[config.mk]
export PLATFORM = asap7
export DESIGN_NAME = mux_scan_sequencer
export DESIGN_NICKNAME = d
export VERILOG_FILES = /design/src/rtl/mux_scan_sequencer.sv
export SDC_FILE = /design/constraint.sdc
export NUM_CORES = 1
export LEC_CHECK = 0
export ABC_AREA = 1
export BUFFER_PORTS_ARGS = -buffer_cell BUFx3_ASAP7_75t_R
export CORE_MARGIN = 1
export CORE_UTILIZATION = 55
export CORNER = WC
export DETAILED_ROUTE_END_ITERATION = 16
export PLACE_DENSITY = 0.88
export SYNTH_ARGS = -nofsm -noshare
export SYNTH_HDL_FRONTEND = slang
export SYNTH_SLANG_ARGS = --single-unit
export TNS_END_PERCENT = 5
[constraint.sdc]
# times in ps, capacitances in fF
create_clock -name clk -period 900 [get_ports clk]
set_input_delay 45 -clock clk [delete_from_list [all_inputs] [get_ports clk]]
set_output_delay 45 -clock clk [all_outputs]
set_load 0.5 [all_outputs]
[src/rtl/mux_scan_sequencer.sv]
// mux_scan_sequencer
//   Scans the 8:1 dataflow mux one channel at a time. After each select change
//   it waits SETTLE_CYCLES cycles, then samples mux_y into a shadow word. When
//   every channel has been captured, the word is published on data_out together
//   with a one-cycle done pulse.
//
// Ports
//   clk       in   rising-edge clock
//   rst_n     in   asynchronous active-low reset
//   start     in   scan request, honoured only while idle
//   mux_y     in   mux output for the current select
//   sel       out  mux select {s2,s1,s0}
//   busy      out  scan in progress
//   done      out  one-cycle pulse, data_out valid from this cycle
//   data_out  out  last completed scan, bit i = y sampled with sel==i
//   parity    out  XOR of data_out (only when SCAN_PARITY_EN is defined)
//
// Build option: define SCAN_PARITY_EN to add the parity port and its register.
//
// state    | meaning
// ---------+-----------------------------------------------------------
// S_IDLE   | waiting for start
// S_SETTLE | select just changed, counting down the settle time
// S_SAMPLE | capture mux_y for the current select, then advance
// S_DONE   | publish shadow word, pulse done, return select to 0

module mux_scan_sequencer #(
   parameter int SEL_W         = 3,
   parameter int NUM_CH        = 8,
   parameter int SETTLE_CYCLES = 1
) (
   input  logic              clk,
   input  logic              rst_n,
   input  logic              start,
   input  logic              mux_y,
   output logic [SEL_W-1:0]  sel,
   output logic              busy,
   output logic              done,
   output logic [NUM_CH-1:0] data_out
`ifdef SCAN_PARITY_EN
   ,
   output logic              parity
`endif
);

   typedef enum logic [1:0] {
      S_IDLE,
      S_SETTLE,
      S_SAMPLE,
      S_DONE
   } state_t;

   localparam logic [3:0]       SETTLE_INIT = 4'(SETTLE_CYCLES);
   localparam logic [SEL_W-1:0] LAST_SEL    = SEL_W'(NUM_CH - 1);
   // With no settle time a new channel goes straight to sampling.
   localparam state_t           CH_ENTRY    = (SETTLE_CYCLES == 0) ? S_SAMPLE : S_SETTLE;

   state_t            state;
   state_t            state_nxt;
   logic [3:0]        cnt;
   logic [NUM_CH-1:0] shadow;
   logic              last_ch;

   assign last_ch = (sel == LAST_SEL);

   always_ff @(posedge clk or negedge rst_n) begin
      if (!rst_n) begin
         state <= S_IDLE;
      end else begin
         state <= state_nxt;
      end
   end

   always_comb begin
      state_nxt = state;
      case (state)
         S_IDLE:   if (start) state_nxt = CH_ENTRY;
         // cnt<=1 rather than ==1 so a corrupted zero count cannot stall the scan.
         S_SETTLE: if (cnt <= 4'd1) state_nxt = S_SAMPLE;
         S_SAMPLE: state_nxt = last_ch ? S_DONE : CH_ENTRY;
         S_DONE:   state_nxt = S_IDLE;
         default:  state_nxt = S_IDLE;
      endcase
   end

   always_ff @(posedge clk or negedge rst_n) begin
      if (!rst_n) begin
         sel      <= '0;
         busy     <= 1'b0;
         done     <= 1'b0;
         data_out <= '0;
         shadow   <= '0;
         cnt      <= '0;
`ifdef SCAN_PARITY_EN
         parity   <= 1'b0;
`endif
      end else begin
         done <= 1'b0;
         case (state)
            S_IDLE: begin
               if (start) begin
                  shadow <= '0;
                  sel    <= '0;
                  cnt    <= SETTLE_INIT;
                  busy   <= 1'b1;
               end
            end
            S_SETTLE: begin
               cnt <= cnt - 4'd1;
            end
            S_SAMPLE: begin
               shadow[sel] <= mux_y;
               if (!last_ch) begin
                  sel <= sel + SEL_W'(1);
                  cnt <= SETTLE_INIT;
               end
            end
            S_DONE: begin
               // The final sample landed in shadow on the previous edge.
               data_out <= shadow;
               done     <= 1'b1;
               busy     <= 1'b0;
               sel      <= '0;
`ifdef SCAN_PARITY_EN
               parity   <= ^shadow;
`endif
            end
            default: ;
         endcase
      end
   end

endmodule

==> impl_metrics.ini, run 1 <==
[status]
status = finished, final reports clean

[placement]
port_buffers = 16
gp_congestion = 0.464
dp_hpwl_um = 246

[detailed_routing]
wl_m4_um = 23
vias_per_cell = 5.48
wl_m3_um = 172
detail-route-antenna-nets = 0
dr.pass1.iters = 2
drt_iter0_markers = 19
drc = 0
wl_per_cell_um = 1.31
totalWireLength_um = 317
vias = 1327
drt-m2-wl_um = 111

[timing]
rsz0062_at_grt = false
fin_crit_ps = 432
fmax_mhz = 2310
max_slew_margin_pct = 43.8
finalSetupViolCount = 0
fin_crit_sh_pct = 48.1
worstMarginPinSlew_ps = 180
fin_skew_ps = 8.81
fin_setup_tns_ps = 0
slew_viol_final = 0
hold_violations = 0

[global_route]
grtUsageTotal_pct = 6.20
grt.overflow.total = 0
grt_max_degree = 28
grt_pass1_vias = 1287
grt_pass1_wl_um = 554

[clock_network]
cts_max_level = 1
cts_buffers = 3
cts.clk_slew.worst_paths_ps = 69
cts_tree = done
cts_sinks = 27
cts_setup_buffers = 0
cts_max_path_buffers = 2
clk_latency_ps = 76
cts_root_buffer = BUFx2

[pwr]
p_comb_share_pct = 47.9
switching_power_w = 0.0000461
static-leakage-power_nw = 253
switching_share_pct = 42.4
p_per_area_nw_per_um2 = 4220
p_seq_share_pct = 38.9
vdd.ir_drop.worst_uv = 1600
intPower_w = 0.0000623
clkPwrFrac_pct = 13.2
p_total_w = 0.000109

[synthesis]
synth_top_cells_by_count = 27 x DFFASRHQNx1, 20 x INVx1, 20 x OAI21x1
ys.flop_type = DFFASRHQNx1
synth.avg_cell_area_um2 = 0.143
yosysSeqAreaShare_pct = 47.0
synth-seq-cells = 27
syn_area_um2 = 21.8
synth_largest_area_cell = DFFASRHQNx1
yosysMostFrequentCell = DFFASRHQNx1
synthDistinctLibCells = 22
synth_top_area_share_pct = 47.0
postSynthCellCount = 152
synth.area.top_cells = DFFASRHQNx1 47%, OAI21x1 11%, NOR2x1 6.8%
yosys_warnings = 1
synthArstFlopShare_pct = 100

[die]
num_io_pins = 17
die_height_um = 8.29
dieArea_um2 = 68.7
start_util_pct = 56.0
core_um2 = 38.9
dieWidth_um = 8.29
std_cell_rows = 23

[worst_setup_path]
start_kind = register
cp_slowest_cell = DFFASRHQNx1
max_stage_delay_ps = 133
cp_data_required_time_ps = 949
critPathBufInv = 2
worst_r2r_endpoint = sel[2]
worst-path-max-fanout = 12
cp.arrival_ps = 481
r2r_cells = 6
worstSetupPathType = reg2reg
end_kind = register
cpMostUsedCell = OAI21x1
crit_start = state[0]
path_delay_family = flip-flops
worstPathCellList = INVx3 > NOR2x1 > INVx1 > OAI21x1 > OAI21x1 > NAND2x1
r2r_slack_ps = 468
r2r-start = state[0]

[worst_hold_path]
hp-start = mux_y
hp-class = in2reg
whs_endpoint = shadow[7]
hold_depth = 4

[finish]
area_growth_pct = 18.2
final_nets = 201
fin_util_pct = 66.2
diodes = 0
drive_gt1_share_pct = 22.4

[job]
max_cap_violations = 0
worst max-delay path by stage:
stage	end	slack, ps	cells after the start
6_report	sel[2]	468	6
2_1_floorplan	shadow[7]	577	5
5_1_grt	sel[2]	454	6
4_1_cts	sel[2]	472	6
3_3_place_gp	sel[2]	503	5
3_5_place_dp	sel[2]	485	6
power by group through the flow:
stage / clock network (W) / logic [W] / registers [W]
2_1_floorplan: 0 / 0.0000428 / 0.0000421
3_3_place_gp: 0 / 0.0000508 / 0.0000427
3_5_place_dp: 0 / 0.0000519 / 0.0000431
4_1_cts: 0.0000146 / 0.0000523 / 0.0000424
5_1_grt: 0.0000153 / 0.0000551 / 0.0000429
6_report: 0.0000144 / 0.0000520 / 0.0000423
layout make-up:
class                           count  area, um2
Inverter                           26       1.28
Timing Repair Buffer               19       1.62
Fill cell                         180       13.2
Sequential cell                    27       10.2
Multi-Input combinational cell     93       9.65
Tap cell                           46       1.34
Tie cell                           27       1.18
Clock buffer                        4      0.423
cell usage in the layout (no fill, tap or decap):
cell / count
BUFx2: 6
BUFx3: 16
AND2x2: 4
AND3x1: 9
NOR2x2: 3
OAI21x1: 20
OR3x1: 1
NOR2x1: 17
BUFx10: 1
XOR2x2: 1
INVx5: 1
INVx3: 1
TIEHIx1: 27
DFFASRHQNx1: 27
INVx2: 4
NAND3x1: 8
OA21x2: 1
NAND2x1: 12
OAI22x1: 1
AO21x1: 9
INVx1: 20
OR2x2: 6
AOI21x1: 1
stage by stage:
stage               setup WS (ps)  hold WS, ps  area [um2]  cells
detailed placement            485         68.9        25.1    235
finish                        468         16.4        25.7    242
floorplan                     577         16.8        22.9    178
global route                  454         11.7        25.7    242
CTS                           472         14.1        25.7    242
global placement              503         66.8        25.1    235
state kept, by name (all words and copies together), names as in the netlist:
signal    cells
busy          1
cnt           4
data_out      8
done          1
sel           3
shadow        8
state         2
kinds of logic (layout without fill, tap and decap cells):
logic type,count (synthesis),after routing,synth area share [%]
compound gates,32,32,16.0
xor+xnor,1,1,0.737
buf+inv,31,49,8.44
flops,27,27,47.0
other cells,1,27,0.201
simple gates,60,60,27.6
worst reg2reg max path, stage delays in order (launching register included):
cell	delay, ps
DFFASRHQNx1	133
INVx3	30
NOR2x1	73
INVx1	65
OAI21x1	55
OAI21x1	27
NAND2x1	22
repair_timing:
item | in CTS | in global routing
hold buffers | 3 | 0
gates resized for setup | 0 | 0
endpoints found under the hold margin | 28 | 0
setup endpoints to repair | 0 | 0
per-layer routing:
| layer | vias up | part of all wire [%] | GRT usage, % |
|---|---|---|---|
| M1 | 535 | - | - |
| M2 | 721 | 35 | 12.8 |
| M3 | 59 | 54 | 13.8 |
| M4 | 12 | 7.3 | 1.52 |
| M5 | 0 | 3.2 | 1.99 |
| M6 | 0 | 0 | 0 |
| M7 | - | 0 | 0 |
No activity file was read; power rests on OpenSTA's default activity.
==> run 2: changes to the inputs <==
Settings changed: ABC_AREA 1 to 0.
Clock period 900 ps to 430 ps, I/O delays scaled along.
==> run 2 against run 1 <==
Die area fell by 2.4%. Synthesized cell count fell by 9.2%. Sequential share of layout area rose by 1.6 points. First-iteration DRC count rose by 37%. Global-route usage fell by 0.15 points. Count of clock-buffer cells in the layout did not move. Worst hold slack got worse by 12 ps. Critical path type unchanged.
==> impl_metrics.ini, run 2 <==
[clock_network]
postCtsHoldBufs = 5
cts_tree = done
cts_sinks = 27
cts_buffers = 3
clk_latency_ps = 75
cts_resized = 0
cts_setup_buffers = 0
cts_root_buffer = BUFx2
cts.clk_slew.worst_paths_ps = 61
cts_max_level = 1
cts_max_path_buffers = 2

[pwr]
static-leakage-power_nw = 222
vdd.ir_drop.worst_uv = 3050
p_per_area_nw_per_um2 = 10300

[detailed_routing]
drt_iter0_markers = 26
totalWireLength_um = 316
detail-route-antenna-nets = 0
wl_per_cell_um = 1.38
vias_per_cell = 5.90
drc = 0
dr.pass1.iters = 2
vias = 1351

[finish]
diodes = 0
ff_latch_area_um2 = 10.2
multiInputGateArea_um2 = 8.60
fin_area_um2 = 24.7
final_cell_mix = 27 x DFFASRHQNx1, 27 x TIEHIx1, 16 x BUFx3, 13 x INVx1
n_fill_cell = 186
area_growth_pct = 17.4
final_nets = 190
drive_gt1_share_pct = 29.2
reg.largest.list = data_out: 8 flops, shadow: 8 flops, cnt: 4 flops
finalNonFillerCells = 229

[timing]
fin_setup_tns_ps = 0
holdWs_ps = 4.16
hold_violations = 0
finalSetupViolCount = 0
worstMarginPinSlew_ps = 178
max_slew_margin_pct = 44.3
fmax_mhz = 2690
slew_viol_final = 0
rsz0062_at_grt = false
fin_crit_sh_pct = 86.5
fin_skew_ps = 10.7
fin_crit_ps = 372

[worst_setup_path]
end_kind = register
worst-path-max-fanout = 9
worstSetupPathType = reg2reg
worstPathCellList = INVx3 > AND3x1 > AND4x1 > AO21x2
max_stage_delay_ps = 158
start_kind = register
cp_slowest_cell = DFFASRHQNx1
cp.arrival_ps = 423
cp_data_required_time_ps = 481

[synthesis]
postSynthCellCount = 138
synth.area.top_cells = DFFASRHQNx1 49%, AO21x1 5.0%, OA21x2 4.8%
synth_top_area_share_pct = 48.6
synth.avg_cell_area_um2 = 0.153
synth_largest_area_cell = DFFASRHQNx1
ys.flop_type = DFFASRHQNx1
synthArstFlopShare_pct = 100
yosys_warnings = 1
synth-seq-cells = 27
yosysMostFrequentCell = DFFASRHQNx1
synth_top_cells_by_count = 27 x DFFASRHQNx1, 13 x INVx1, 12 x AO21x1
yosysSeqAreaShare_pct = 48.6
syn_area_um2 = 21.1
synthDistinctLibCells = 30

[die]
start_util_pct = 57.6
die_height_um = 8.19
core_um2 = 36.6
dieArea_um2 = 67.1
std_cell_rows = 22
num_io_pins = 17
dieWidth_um = 8.19

[global_route]
grt_pass1_vias = 1221
grt_pass1_wl_um = 534
grt_max_degree = 28
grtUsageTotal_pct = 6.05
grt.overflow.total = 0

[placement]
port_buffers = 16
dp_hpwl_um = 236
dpl.cell_count = 220
post_dp_cell_area_um2 = 24.0
gp_congestion = 0.490

[status]
status = finished, final reports clean

[worst_hold_path]
hp-class = in2reg

[job]
max_cap_violations = 0
## run 2: cell count changes after synthesis, moves of 5 or more
cell / delta
INVx1: -7
OAI21x1: -19
NAND3x1: -8
OR2x2: -5
NOR2x1: -7
OR5x1: +5
OA21x2: +9
AND4x1: +6
## run 2: per-layer routing
layer / vias to the layer above / track usage, % / routed length [um]
M1: 539 / - / -
M2: 746 / 13.4 / 114
M3: 60 / 12.8 / 169
M4: 6 / 1.84 / 28
M5: 0 / 1.55 / 3
M6: 0 / 0 / 0
M7: - / 0 / 0
## run 2: logic make-up (layout without fill, tap and decap cells)
kind of cell | Yosys count | in the layout | synth area share, %
AOI/OAI and AO/OA | 36 | 36 | 18.8
buffers and inverters | 26 | 47 | 10.4
DFF | 27 | 27 | 48.6
other | 1 | 27 | 0.208
and+or+nand+nor | 48 | 48 | 22.0
## run 2: report_power, final
group	internal, W	leakage [nW]	switching (W)
Clock	0.0000133	7.07	0.0000161
Sequential	0.0000812	58.8	0.0000154
Combinational	0.0000629	157	0.0000657
Total	0.000157	222	0.0000972
## run 2: stage by stage
stage | utilization [%] | worst slack [ps] | total power (W)
after floorplan | - | 120 | 0.000211
after global placement | 65.5 | 74.0 | 0.000224
after detailed placement | 65.5 | 65.4 | 0.000226
after CTS | 67.7 | 58.9 | 0.000256
after global routing | 67.7 | 50.1 | 0.000266
final | 67.7 | 58.1 | 0.000255
## run 2: final timing paths
kind | startpoint | endpoint | slack, ps | depth (start not counted)
max in group asynchronous | rst_n | busy | 370 | 3
min | start | busy | 4 | 4
max | state[1] | shadow[0] | 58 | 4
max reg2reg | state[1] | shadow[0] | 58 | 4
min reg2reg | busy | busy | 84 | 1
min in group asynchronous | rst_n | data_out[7] | 7 | 3
## run 2: cell type report
class | instances | share of cell area [%]
Clock buffer | 4 | 1.71
Inverter | 18 | 3.89
Multi-Input combinational cell | 84 | 34.8
Sequential cell | 27 | 41.4
Tap cell | 44 | 5.19
Tie cell | 27 | 4.77
Timing Repair Buffer | 25 | 8.31
## run 2: worst max-delay path, delay by kind of cell (launching register included)
kind,cells,cell delay [ps]
DFF,1,158
and+or+nand+nor,2,117
buffers and inverters,1,50
AOI/OAI and AO/OA,1,25
